===== src/rtl/qam_pkg.sv =====
// qam_pkg: definitions shared by the 16-QAM symbol packer and the modulator.
//   SYMBOL_WIDTH - bits per 16-QAM symbol
//   qam16_sym_t  - one symbol as carried on the modulator's 4-bit input
//   IDLE_SYMBOL  - symbol inserted when no complete data symbol is queued
package qam_pkg;

  localparam int SYMBOL_WIDTH = 4;

  typedef logic [SYMBOL_WIDTH-1:0] qam16_sym_t;

  localparam qam16_sym_t IDLE_SYMBOL = 4'b0000;

endpackage


===== src/rtl/symbol_fifo.sv =====
// symbol_fifo: small synchronous FIFO holding packed symbols.
//   clk, rst      - clock, asynchronous active-high reset (empties the FIFO)
//   push, wdata   - write wdata when push is high and the FIFO is not full
//   pop, rdata    - rdata always shows the head entry; pop discards it
//   level         - number of occupied entries (registered pointers)
//   full, empty   - occupancy flags
module symbol_fifo #(
  parameter int WIDTH = 4,
  parameter int DEPTH = 4,
  localparam int ADDR_W = $clog2(DEPTH),
  localparam int PTR_W  = ADDR_W + 1,
  localparam int LVL_W  = $clog2(DEPTH + 1)
) (
  input  logic             clk,
  input  logic             rst,
  input  logic             push,
  input  logic             pop,
  input  logic [WIDTH-1:0] wdata,
  output logic [WIDTH-1:0] rdata,
  output logic [LVL_W-1:0] level,
  output logic             full,
  output logic             empty
);

  // Pointers carry one extra wrap bit so full and empty are distinguishable
  // when the address bits are equal.
  logic [PTR_W-1:0] wr_ptr_q, wr_ptr_d;
  logic [PTR_W-1:0] rd_ptr_q, rd_ptr_d;
  logic [WIDTH-1:0] mem_q [DEPTH];
  logic             do_push, do_pop;

  always_comb begin
    empty   = (wr_ptr_q == rd_ptr_q);
    full    = (wr_ptr_q[ADDR_W] != rd_ptr_q[ADDR_W]) &&
              (wr_ptr_q[ADDR_W-1:0] == rd_ptr_q[ADDR_W-1:0]);
    do_push = push && !full;
    do_pop  = pop && !empty;
    wr_ptr_d = wr_ptr_q + PTR_W'(do_push);
    rd_ptr_d = rd_ptr_q + PTR_W'(do_pop);
    level   = LVL_W'(wr_ptr_q - rd_ptr_q);
    // Head is read combinationally so the owner can capture it on the same
    // edge that pops it; the owner registers it immediately.
    rdata   = mem_q[rd_ptr_q[ADDR_W-1:0]];
  end

  always_ff @(posedge clk or posedge rst) begin
    if (rst) begin
      wr_ptr_q <= '0;
      rd_ptr_q <= '0;
    end else begin
      wr_ptr_q <= wr_ptr_d;
      rd_ptr_q <= rd_ptr_d;
    end
  end

  // Storage needs no reset: the pointers define which entries are valid.
  always_ff @(posedge clk) begin
    if (do_push) begin
      mem_q[wr_ptr_q[ADDR_W-1:0]] <= wdata;
    end
  end

endmodule


===== src/rtl/qam16_symbol_packer.sv =====
// qam16_symbol_packer: packs a serial bit stream MSB-first into 4-bit symbols,
// queues them, and releases one symbol every SPS cycles to the modulator.
//   clk, rst             - clock, asynchronous active-high reset
//   bit_in, bit_valid    - serial data bit and its qualifier
//   bit_ready            - a bit is accepted when bit_valid && bit_ready
//   sym_out              - registered symbol, held for the full symbol period
//   sym_strobe           - one-cycle pulse when sym_out has just been updated
//   underflow            - pulses with sym_strobe when IDLE_SYMBOL was inserted
//   fifo_level           - occupied FIFO entries
module qam16_symbol_packer #(
  parameter int SYMBOL_WIDTH = qam_pkg::SYMBOL_WIDTH,
  parameter int FIFO_DEPTH   = 4,
  parameter int SPS          = 4,
  parameter logic [SYMBOL_WIDTH-1:0] IDLE_SYMBOL = qam_pkg::IDLE_SYMBOL,
  localparam int LVL_W = $clog2(FIFO_DEPTH + 1)
) (
  input  logic                    clk,
  input  logic                    rst,
  input  logic                    bit_in,
  input  logic                    bit_valid,
  output logic                    bit_ready,
  output logic [SYMBOL_WIDTH-1:0] sym_out,
  output logic                    sym_strobe,
  output logic                    underflow,
  output logic [LVL_W-1:0]        fifo_level
);
  import qam_pkg::*;

  localparam int BIT_CNT_W = $clog2(SYMBOL_WIDTH);
  localparam int SYM_CNT_W = $clog2(SPS);

  // shift_q holds the bits already received for the symbol being assembled.
  logic [SYMBOL_WIDTH-2:0] shift_q, shift_d;
  logic [BIT_CNT_W-1:0]    bit_cnt_q, bit_cnt_d;
  logic [SYM_CNT_W-1:0]    sym_cnt_q, sym_cnt_d;
  logic [SYMBOL_WIDTH-1:0] sym_out_q, sym_out_d;
  logic                    sym_strobe_q, sym_strobe_d;
  logic                    underflow_q, underflow_d;

  logic                    last_bit, accept, push, pop, release_edge;
  logic [SYMBOL_WIDTH-1:0] fifo_wdata, fifo_rdata;
  logic                    fifo_full, fifo_empty;

  symbol_fifo #(
    .WIDTH (SYMBOL_WIDTH),
    .DEPTH (FIFO_DEPTH)
  ) u_fifo (
    .clk   (clk),
    .rst   (rst),
    .push  (push),
    .pop   (pop),
    .wdata (fifo_wdata),
    .rdata (fifo_rdata),
    .level (fifo_level),
    .full  (fifo_full),
    .empty (fifo_empty)
  );

  always_comb begin
    last_bit     = (bit_cnt_q == BIT_CNT_W'(SYMBOL_WIDTH - 1));
    // Only the bit that completes a symbol needs FIFO space; earlier bits
    // just go into the shift register.
    bit_ready    = !last_bit || !fifo_full;
    accept       = bit_valid && bit_ready;
    push         = accept && last_bit;
    fifo_wdata   = {shift_q, bit_in};
    release_edge = (sym_cnt_q == SYM_CNT_W'(SPS - 1));
    // Pop decision uses the pre-edge empty flag, so a word pushed on the
    // release edge is not bypassed to the output; idle goes out instead.
    pop          = release_edge && !fifo_empty;

    shift_d   = shift_q;
    bit_cnt_d = bit_cnt_q;
    if (accept) begin
      shift_d   = {shift_q[SYMBOL_WIDTH-3:0], bit_in};
      bit_cnt_d = bit_cnt_q + 1'b1;  // wraps to 0 after the last bit
    end

    sym_cnt_d    = release_edge ? '0 : sym_cnt_q + 1'b1;
    sym_out_d    = sym_out_q;
    sym_strobe_d = release_edge;
    underflow_d  = release_edge && fifo_empty;
    if (release_edge) begin
      sym_out_d = fifo_empty ? IDLE_SYMBOL : fifo_rdata;
    end
  end

  always_ff @(posedge clk or posedge rst) begin
    if (rst) begin
      shift_q      <= '0;
      bit_cnt_q    <= '0;
      sym_cnt_q    <= '0;
      sym_out_q    <= IDLE_SYMBOL;
      sym_strobe_q <= 1'b0;
      underflow_q  <= 1'b0;
    end else begin
      shift_q      <= shift_d;
      bit_cnt_q    <= bit_cnt_d;
      sym_cnt_q    <= sym_cnt_d;
      sym_out_q    <= sym_out_d;
      sym_strobe_q <= sym_strobe_d;
      underflow_q  <= underflow_d;
    end
  end

  assign sym_out    = sym_out_q;
  assign sym_strobe = sym_strobe_q;
  assign underflow  = underflow_q;

endmodule


===== config.mk =====
export PLATFORM = asap7
export DESIGN_NAME = qam16_symbol_packer
export DESIGN_NICKNAME = d
export VERILOG_FILES = /design/src/rtl/qam_pkg.sv /design/src/rtl/symbol_fifo.sv /design/src/rtl/qam16_symbol_packer.sv
export SDC_FILE = /design/constraint.sdc
export NUM_CORES = 1
export LEC_CHECK = 0
export ABC_AREA = 1
export BUFFER_PORTS_ARGS = -buffer_cell BUFx4_ASAP7_75t_R
export CORE_ASPECT_RATIO = 1.5
export CORE_MARGIN = 1.2
export CORE_UTILIZATION = 24
export CORNER = TC
export CTS_BUF_LIST = BUFx4_ASAP7_75t_R BUFx8_ASAP7_75t_R
export CTS_CLUSTER_SIZE = 25
export DETAILED_ROUTE_END_ITERATION = 8
export GPL_ROUTABILITY_DRIVEN = 0
export PLACE_DENSITY = 0.42
export SLEW_MARGIN = 30
export SYNTH_ARGS = -nofsm -noshare
export SYNTH_HDL_FRONTEND = slang
export SYNTH_SLANG_ARGS = --single-unit

===== constraint.sdc =====
# times in ps, capacitances in fF
create_clock -name clk -period 430 [get_ports clk]
set_input_delay 107.5 -clock clk [delete_from_list [all_inputs] [get_ports clk]]
set_output_delay 107.5 -clock clk [all_outputs]
set_load 5 [all_outputs]

==> impl_metrics.csv, run 1 <==
group,metric,value,unit
status,status,"completed",
yosys,synth_comb_area_leader,"simple AND/OR/NAND/NOR gates",
cts,post_cts_resize_count,0,
setup_path,worstSetupStartpointType,"flop",
yosys,yosys.area_share.simple,24.4,%
global_routing,grt_max_degree,20,
route,vias,1625,
setup_path,r2r_cells,6,
setup_path,rrSetupSlack,141,ps
placed_design,port-buffer-count,13,
power,power_density,17600,mW/mm²
setup_path,regToRegEndpoint,"u_fifo.mem_q[1][2]$_DFFE_PP_",
yosys,synthCells,197,
setup_path,r2r-start,"u_fifo.rd_ptr_q[1]$_DFF_PP0_",
floorplanning,die_h,15.8,µm
cts,clkLatencyLatePin,56,ps
setup_path,worstSetupStartpoint,"u_fifo.rd_ptr_q[0]$_DFF_PP0_",
sta,fmax,2600,MHz
yosys,synth_xor_area_share,7.91,%
yosys,synth.cell_area,28.6,µm²
route,drc_errors,0,
route,post_drt_wl_per_cell,1.48,µm
setup_path,crit_path_end,"fifo_level[2]",
sta,setup_violations,0,
sta,fin_ws,45.1,ps
yosys,synthArstFlopShare,54.3,%
cells_and_area,diodes,0,
sta,skew,3.79,ps
global_routing,grt-ovfl-total,0,
power,vdd.ir_drop.worst,4240,µV
sta,grt_setup_unrepaired,"false",
power,leakage,21.1,nW
yosys,synthFlopType,"DFFASRHQNx1",
yosys,synth-compound-area-share,16.6,%
global_routing,grt_pass1_vias,1505,
yosys,synthTopCellsByArea,"DFFASRHQNx1 (25%), DFFHQNx1 (16%), NAND3x1 (10%)",
sta,report.final.slew_viol_count,0,
sta,period_minus_slack,385,ps
floorplanning,die_w,11.3,µm
setup_path,crit_type,"flop to output port",
cells_and_area,drive_above_1_share,22.4,%
route,drt_iter0_drc,15,
floorplanning,ioPinCount,14,
flow_run,maxCapViolations,0,
sta,worst_slew_pin_slew,168,ps
setup_path,critPathMaxFanout,11,
sta,fin_crit_sh,89.5,%
cts,clock_sink_count,35,
setup_path,cp.arrival,277,ps
worst_hold_path,min_path_type,"flop to flop",
placed_design,dp_worst_setup_slack,108,ps
sta,max_slew_margin,47.7,%
yosys,synth_top_area_cell,"DFFASRHQNx1",
yosys,synth-adder-area-share,0.715,%
setup_path,required,323,ps
global_routing,grtUsageTotal,3.59,%
cts,cts_tree,"done",
cts,cts_hold_buf,0,
yosys,yosysWarningCount,1,
route,avgViaCountPerCell,4.95,
yosys,synth.distinct_cells,24,
sta,finalHoldViolations,0,
cts,clockBufferDepth,2,
route,postRouteAntennaNets,0,
yosys,post_synth.cell_area_avg,0.145,µm²
setup_path,cp-end-kind,"output port",
cts,cts_setup_buffers,0,
cells_and_area,utilization,29.4,%
floorplanning,coreArea,115,µm²
placed_design,post-dp-hpwl,374,µm
cells_and_area,area.growth.synth_to_final,18.1,%
cells_and_area,layout_common_cells,"INVx1 (38), OAI21x1 (20), NAND2x1 (19), DFFASRHQNx1 (19), TIEHIx1 (19)",
floorplanning,start_util,24.9,%
yosys,seq_area_frac_synth,41.6,%
placed_design,place_inst,320,
cells_and_area,nets,236,
global_routing,grt_pass1_wl,786,µm
yosys,synth.top_cell.area_share,25.2,%
cells_and_area,finalNonFillerCells,328,
cts,cts_root_buf,"BUFx4",
sta,tns,0,ps
cts,h-tree-depth,2,
yosys,ys_seq_elements,35,
cells_and_area,mostFrequentLayoutCell,"INVx1",
route,dr.pass1.iters,4,
sta,holdWs,54.4,ps
cts,clk_pin_slew,24,ps
floorplanning,die-area,178,µm²
floorplanning,rows,48,
route,drt-total-wl,485,µm
cts,numCtsBuffers,5,
==> through the flow <==
| step | power (mW) | area (µm²) |
|---|---|---|
| final | 0.595 | 33.7 |
| after global routing | 0.621 | 33.7 |
| after CTS | 0.603 | 33.7 |
| after detailed placement | 0.546 | 33.0 |
| after global placement | 0.547 | 33.0 |
| after floorplan | 0.493 | 29.3 |
==> registers in the layout (all words and copies together) (netlist names) <==
name / count
bit_cnt_q: 2
u_fifo.wr_ptr_q: 3
sym_cnt_q: 2
underflow: 1
u_fifo.rd_ptr_q: 3
sym_strobe: 1
sym_out: 4
u_fifo.mem_q: 16
shift_q: 3
==> logic make-up after synthesis <==
logic type,after synthesis
AOI/OAI and AO/OA,44
other,1
DFF,35
and+or+nand+nor,56
adders and majority gates,1
xor gates and xnor gates,14
buffers and inverters,46
==> worst min path at each step <==
stage	start	end	cells after the start
floorplan	sym_cnt_q[0]$_DFF_PP0_	sym_cnt_q[0]$_DFF_PP0_	0
global placement	sym_cnt_q[0]$_DFF_PP0_	sym_cnt_q[0]$_DFF_PP0_	0
detailed placement	sym_cnt_q[0]$_DFF_PP0_	sym_cnt_q[0]$_DFF_PP0_	0
CTS	sym_cnt_q[0]$_DFF_PP0_	sym_cnt_q[0]$_DFF_PP0_	0
global route	sym_cnt_q[0]$_DFF_PP0_	sym_cnt_q[0]$_DFF_PP0_	0
finish	sym_cnt_q[0]$_DFF_PP0_	sym_cnt_q[0]$_DFF_PP0_	0
==> cells in the mapped netlist (all sizes together), types with 3 or more instances <==
master and n:
AO21 17, AOI21 3, BUF 8, DFFASRHQN 19
DFFHQN 16, INV 38, NAND2 29, NAND3 18
NOR2 6, OAI21 20, OAI22 4, XNOR2 4
XOR2 10
==> power by group <==
group	internal (mW)	leakage (nW)	switching [mW]
registers	0.159	6.98	0.0270
clock network	0.0232	0.776	0.0345
logic	0.142	13.4	0.209
==> worst max-delay path, stage by stage, from the launching register on <==
cell         delay [ps]
DFFASRHQNx1          58
BUFx3                31
INVx1                17
NAND2x1              14
FAx1                 27
XNOR2x2              43
BUFx4                30
==> metal layers <==
metal	up-vias	track usage, %	wire (µm)
M1	656	-	-
M6	0	0	0
M7	-	0	0
M2	923	7.17	190
M4	11	0.873	20
M5	0	1.74	16
M3	35	7.63	257
==> cell type report <==
| class | instances | area, µm² |
|---|---|---|
| Fill cell | 534 | 81.1 |
| Multi-Input combinational cell | 115 | 14.2 |
| Sequential cell | 35 | 11.9 |
| Tap cell | 96 | 2.80 |
| Timing Repair Buffer | 17 | 1.68 |
| Inverter | 38 | 1.66 |
| Tie cell | 19 | 0.831 |
| Clock buffer | 5 | 0.510 |
| Clock inverter | 3 | 0.190 |
Note: power is estimated with default switching activity, not from simulation.
==> run 2, diff against run 1 <==
--- a/config.mk
+++ b/config.mk
@@ -7,6 +7,8 @@
 export LEC_CHECK = 0
 export ABC_AREA = 1
 export BUFFER_PORTS_ARGS = -buffer_cell BUFx4_ASAP7_75t_R
+export CELL_PAD_IN_SITES_DETAIL_PLACEMENT = 1
+export CELL_PAD_IN_SITES_GLOBAL_PLACEMENT = 1
 export CORE_ASPECT_RATIO = 1.5
 export CORE_MARGIN = 1.2
 export CORE_UTILIZATION = 24
@@ -15,7 +17,7 @@
 export CTS_CLUSTER_SIZE = 25
 export DETAILED_ROUTE_END_ITERATION = 8
 export GPL_ROUTABILITY_DRIVEN = 0
-export PLACE_DENSITY = 0.42
+export PLACE_DENSITY = 0.48
 export SLEW_MARGIN = 30
 export SYNTH_ARGS = -nofsm -noshare
 export SYNTH_HDL_FRONTEND = slang
==> impl_metrics.csv, run 2 (synthesis results as in run 1) <==
group,metric,value,unit
status,status,"completed",
cells_and_area,final_area,33.9,µm²
cells_and_area,drive_above_1_share,22.4,%
cts,cts_setup_buffers,0,
sta,setup_violations,0,
power,leakage,21.3,nW
floorplanning,start_util,24.9,%
cells_and_area,nFillCells,611,
cts,clock_sink_count,35,
cells_and_area,area.growth.synth_to_final,18.5,%
power,vdd.ir_drop.worst,4220,µV
route,avgViaCountPerCell,4.95,
cells_and_area,mostFrequentLayoutCell,"INVx1",
floorplanning,die_w,11.3,µm
setup_path,critPathMaxFanout,6,
placed_design,placed_area,33.0,µm²
placed_design,dp_worst_setup_slack,107,ps
cts,cts_root_buf,"BUFx4",
cts,numCtsBuffers,5,
route,drt-total-wl,516,µm
cts,cts_hold_buf,0,
route,drc_errors,0,
cts,clkLatencyLatePin,56,ps
placed_design,place_inst,320,
cts,clk_pin_slew,22,ps
cts,post_cts_resize_count,0,
sta,fmax,2600,MHz
route,dr.pass1.iters,3,
global_routing,grtUsageTotal,3.96,%
route,vias,1622,
sta,fin_crit_sh,89.5,%
sta,worst_slew_pin_slew,172,ps
sta,report.final.slew_viol_count,0,
worst_hold_path,min_path_type,"flop to flop",
setup_path,rrSetupSlack,141,ps
global_routing,grt-ovfl-total,0,
setup_path,max_stage_delay,94,ps
sta,max_slew_margin,46.4,%
floorplanning,die_h,15.8,µm
setup_path,crit_type,"flop to output port",
flow_run,maxCapViolations,0,
floorplanning,rows,48,
setup_path,critPathSlowestCell,"DFFASRHQNx1",
cells_and_area,nets,236,
worst_hold_path,hold-path-cell-count,0,
sta,finalHoldViolations,0,
cts,clockBufferDepth,2,
floorplanning,coreArea,115,µm²
sta,fin_ws,45.1,ps
global_routing,grt_pass1_wl,864,µm
route,wl_m2,212,µm
setup_path,cp-end-kind,"output port",
floorplanning,ioPinCount,14,
cts,cts_tree,"done",
power,power_density,17900,mW/mm²
global_routing,grt_pass1_vias,1615,
setup_path,crit_chain,"NAND2x1 -> FAx1 -> INVx1 -> BUFx4",
route,wl_m4,18,µm
sta,tns,0,ps
cells_and_area,largest_register_ff_count,16,
cts,h-tree-depth,2,
setup_path,worstSetupStartpointType,"flop",
route,post_drt_wl_per_cell,1.57,µm
cells_and_area,layout_common_cells,"INVx1 (38), OAI21x1 (20), NAND2x1 (19), DFFASRHQNx1 (19), TIEHIx1 (19)",
sta,grt_setup_unrepaired,"false",
setup_path,path_buf_inv,2,
setup_path,r2r_cells,6,
cells_and_area,finalNonFillerCells,328,
setup_path,critPathTopFamily,"flip-flops",
sta,skew,3.37,ps
route,postRouteAntennaNets,0,
setup_path,required,323,ps
route,dr_wl_m3,269,µm
setup_path,cp.arrival,277,ps
route,drt_iter0_drc,44,
setup_path,worst-path-stages,4,
global_routing,grt_max_degree,20,
cells_and_area,diodes,0,
sta,period_minus_slack,385,ps
placed_design,post-dp-hpwl,396,µm
placed_design,port-buffer-count,13,
cells_and_area,utilization,29.5,%
floorplanning,die-area,178,µm²
[run 2: changes by cell type in the layout (fill, tap and decap cells not counted), sizes merged]
cell  change
BUF       +1
INV       -1
[run 2: power breakdown]
part           switching [mW]  internal, mW
registers              0.0272         0.159
logic                   0.211         0.142
clock network          0.0353        0.0305
[run 2: worst register-to-register path, delay by kind of cell (launching register included)]
family                    cells  stage delay (ps)
DFF                           1               97
xor gates and xnor gates      1               56
AOI/OAI and AO/OA             2               66
and+or+nand+nor               3               66
[run 2: worst paths after layout]
kind | start | end
setup / recovery | u_fifo.wr_ptr_q[0]$_DFF_PP0_ | fifo_level[1]
hold / removal | sym_cnt_q[0]$_DFF_PP0_ | sym_cnt_q[0]$_DFF_PP0_
setup reg to reg | u_fifo.rd_ptr_q[1]$_DFF_PP0_ | u_fifo.mem_q[3][2]$_DFFE_PP_
hold reg to reg | sym_cnt_q[0]$_DFF_PP0_ | sym_cnt_q[0]$_DFF_PP0_
max in group asynchronous | rst | sym_out[3]$_DFFE_PP0P_
min in group asynchronous | rst | bit_cnt_q[1]$_DFFE_PP0P_
[run 2: final cells by class]
cell class	count	area, µm²	share of cell area, %
flip-flops and latches	35	11.9	35.1
inverters	38	1.66	4.91
repair buffers	17	1.68	4.95
clock buffers	6	0.685	2.02
multi-input cells	115	14.2	41.9
tie cells	19	0.831	2.45
clock inverters	2	0.146	0.431
well taps	96	2.80	8.27
[run 2: per-layer routing]
metal  GRT usage [%]  vias up  part of all wire [%]
M2              8.37      926                    41
M5              1.72        0                   3.1
M1                 -      656                     -
M7                 0        -                     0
M3              8.19       28                    52
M6                 0        0                     0
M4             0.919       12                   3.5
[run 2: stage by stage]
step                hold slack (ps)  power [mW]
detailed placement             52.9       0.549
floorplan                      51.0       0.493
global route                   55.9       0.634
CTS                            54.6       0.614
finish                         54.5       0.605
global placement               52.2       0.547
==> run 3, diff against run 2 <==
--- a/config.mk
+++ b/config.mk
@@ -5,7 +5,6 @@
 export SDC_FILE = /design/constraint.sdc
 export NUM_CORES = 1
 export LEC_CHECK = 0
-export ABC_AREA = 1
 export BUFFER_PORTS_ARGS = -buffer_cell BUFx4_ASAP7_75t_R
 export CELL_PAD_IN_SITES_DETAIL_PLACEMENT = 1
 export CELL_PAD_IN_SITES_GLOBAL_PLACEMENT = 1
==> impl_metrics.csv, run 3 <==
group,metric,value,unit
power,power_density,18300,mW/mm²
global_routing,grtUsageTotal,3.99,%
sta,period_minus_slack,411,ps
cells_and_area,layout_common_cells,"INVx1 (24), BUFx4 (20), DFFASRHQNx1 (19), TIEHIx1 (19), DFFHQNx1 (16)",
route,wl_m4,16,µm
setup_path,worstSetupStartpointType,"flop",
yosys,synthFlopType,"DFFASRHQNx1",
setup_path,critPathMaxFanout,8,
cts,h-tree-depth,2,
yosys,synth-compound-area-share,18.2,%
yosys,post_synth.cell_area_avg,0.150,µm²
power,pwr-share-seq,36.9,%
floorplanning,die_w,10.8,µm
worst_hold_path,min_path_type,"flop to flop",
floorplanning,ioPinCount,14,
yosys,synthCells,170,
setup_path,rrSetupSlack,127,ps
power,leakage,20.3,nW
route,vias,1453,
sta,grt_setup_unrepaired,"false",
cts,cts_root_buf,"BUFx4",
route,wl_m2,175,µm
cells_and_area,largest_register_ff_count,16,
global_routing,grt_pass1_vias,1475,
yosys,synth_top_area_cell,"DFFASRHQNx1",
yosys,synth.cell_area,25.5,µm²
sta,setup_violations,0,
setup_path,crit_chain,"INVx1 -> NAND2x1 -> FAx1 -> XNOR2x2 -> BUFx4",
route,drt-total-wl,489,µm
status,status,"completed",
yosys,yosys.area_share.simple,17.9,%
cts,numCtsBuffers,5,
sta,max_slew_margin,48.9,%
setup_path,r2r_cells,5,
route,post_drt_wl_per_cell,1.66,µm
power,p_comb_share,51.9,%
worst_hold_path,hp-start,"sym_cnt_q[0]$_DFF_PP0_",
floorplanning,coreArea,103,µm²
cells_and_area,mostFrequentLayoutCell,"INVx1",
setup_path,cp-end-kind,"output port",
cts,cts_hold_buf,0,
cells_and_area,drive_above_1_share,30.5,%
yosys,yosysWarningCount,1,
yosys,synthTopCellsByArea,"DFFASRHQNx1 (28%), DFFHQNx1 (18%), AOI21x1 (5.5%)",
sta,fmax,2430,MHz
global_routing,grt-ovfl-total,0,
cells_and_area,finalNonFillerCells,295,
setup_path,max_stage_delay,88,ps
yosys,synth.distinct_cells,35,
cts,clk_pin_slew,22,ps
cts,clock_sink_count,35,
floorplanning,die-area,162,µm²
yosys,synth_xor_area_share,7.73,%
yosys,synthArstFlopShare,54.3,%
power,vdd.ir_drop.worst,2820,µV
cts,cts_setup_buffers,0,
sta,finalHoldViolations,0,
sta,report.final.slew_viol_count,0,
route,dr.pass1.iters,2,
cts,clockBufferDepth,2,
yosys,synth-adder-area-share,0.801,%
route,drt_iter0_drc,12,
route,avgViaCountPerCell,4.93,
power,p_clk_share,11.3,%
cells_and_area,nets,207,
worst_hold_path,holdPathEnd,"sym_cnt_q[0]$_DFF_PP0_",
setup_path,regToRegEndpoint,"u_fifo.mem_q[0][0]$_DFFE_PP_",
placed_design,post-dp-hpwl,387,µm
route,drc_errors,0,
power,total_power,0.551,mW
sta,tns,0,ps
global_routing,grt_max_degree,21,
cells_and_area,nFillCells,577,
route,postRouteAntennaNets,0,
cts,clkLatencyLatePin,56,ps
power,p_switching,0.227,mW
yosys,seq_area_frac_synth,46.6,%
setup_path,cp.arrival,304,ps
cells_and_area,diodes,0,
yosys,yosysMostFrequentCell,"INVx1",
sta,worst_slew_pin_slew,163,ps
placed_design,port-buffer-count,13,
floorplanning,die_h,15.0,µm
yosys,ys_seq_elements,35,
power,switching_share,41.3,%
sta,fin_crit_sh,95.6,%
setup_path,crit_type,"flop to output port",
yosys,synth_comb_area_leader,"compound AO/OA/AOI/OAI gates",
sta,skew,3.24,ps
worst_hold_path,hold-path-cell-count,0,
cts,post_cts_resize_count,0,
cts,cts_tree,"done",
setup_path,critPathSlowestCell,"DFFASRHQNx1",
placed_design,place_inst,287,
setup_path,required,323,ps
route,dr_wl_m3,280,µm
flow_run,maxCapViolations,0,
setup_path,r2r-start,"u_fifo.rd_ptr_q[0]$_DFF_PP0_",
floorplanning,start_util,24.7,%
global_routing,grt_pass1_wl,764,µm
floorplanning,rows,46,
yosys,synth.top_cells.by_count,"INVx1 (24), DFFASRHQNx1 (19), DFFHQNx1 (16)",
yosys,synth.top_cell.area_share,28.3,%
power,p_int,0.323,mW
cells_and_area,area.growth.synth_to_final,18.4,%
run 3: cell types whose count changed in the layout (fill, tap and decap cells not counted), moves of 8 or more:
| cell | change |
|---|---|
| OA21x2 | +9 |
| OA211x2 | +8 |
| INVx1 | -14 |
| AO21x1 | -13 |
| NAND2x2 | -8 |
| AOI21x1 | +9 |
| AND3x1 | +11 |
| NAND3x1 | -18 |
| OAI21x1 | -19 |
run 3: layer usage:
metal  track usage, %  share of wire, %
M2               7.19                36
M7                  0                 0
M5               1.88               3.3
M3               8.93                57
M4               1.20               3.3
M6                  0                 0
run 3: layout make-up:
class / instances / area (µm²) / area share [%]
Clock buffer: 7 / 0.714 / 2.37
Clock inverter: 1 / 0.0583 / 0.193
Inverter: 25 / 1.14 / 3.77
Multi-Input combinational cell: 101 / 11.4 / 37.7
Sequential cell: 35 / 11.9 / 39.3
Tap cell: 92 / 2.68 / 8.89
Tie cell: 19 / 0.831 / 2.75
Timing Repair Buffer: 15 / 1.50 / 4.98
run 3: worst max-delay path, delay by kind of cell (launching register included):
kind,cells,cell delay [ps]
AND/OR/NAND/NOR,1,18
buffers and inverters,2,72
XOR/XNOR,1,42
flip-flops,1,88
adder cells (fa/ha/maj),1,27
run 3: through the flow:
step | hold WS, ps | worst slack [ps] | utilization [%] | area [µm²]
finish | 52.3 | 18.8 | 29.2 | 30.2
global route | 54.9 | 5.71 | 29.2 | 30.2
CTS | 52.9 | 14.3 | 29.2 | 30.2
detailed placement | 51.5 | 78.0 | 28.5 | 29.4
global placement | 51.5 | 80.6 | 28.5 | 29.4
floorplan | 49.4 | 119 | - | 26.3
run 3: worst max path at each step:
| stage | startpoint | end | slack, ps | cells past startpoint |
|---|---|---|---|---|
| 3_5_place_dp | u_fifo.rd_ptr_q[0]$_DFF_PP0_ | fifo_level[2] | 78 | 5 |
| 4_1_cts | u_fifo.rd_ptr_q[0]$_DFF_PP0_ | fifo_level[2] | 14 | 5 |
| 5_1_grt | u_fifo.rd_ptr_q[0]$_DFF_PP0_ | fifo_level[2] | 6 | 5 |
| 6_report | u_fifo.rd_ptr_q[0]$_DFF_PP0_ | fifo_level[2] | 19 | 5 |
| 3_3_place_gp | u_fifo.rd_ptr_q[0]$_DFF_PP0_ | fifo_level[2] | 81 | 5 |
| 2_1_floorplan | u_fifo.wr_ptr_q[0]$_DFF_PP0_ | bit_ready | 119 | 4 |
run 3: kinds of logic (layout without fill, tap and decap cells):
kind of cell	after synthesis	after routing
AOI/OAI and AO/OA	40	40
adders and majority gates	1	1
DFF	35	35
other	1	19
xor gates and xnor gates	12	12
and+or+nand+nor	48	48
buffers and inverters	33	48
run 3: power by group through the flow:
stage | logic (mW) | registers [mW] | clock network (mW)
final | 0.286 | 0.203 | 0.0620
after global routing | 0.301 | 0.207 | 0.0662
after CTS | 0.290 | 0.204 | 0.0636
after detailed placement | 0.289 | 0.208 | 0
after global placement | 0.288 | 0.208 | 0
after floorplan | 0.260 | 0.197 | 0
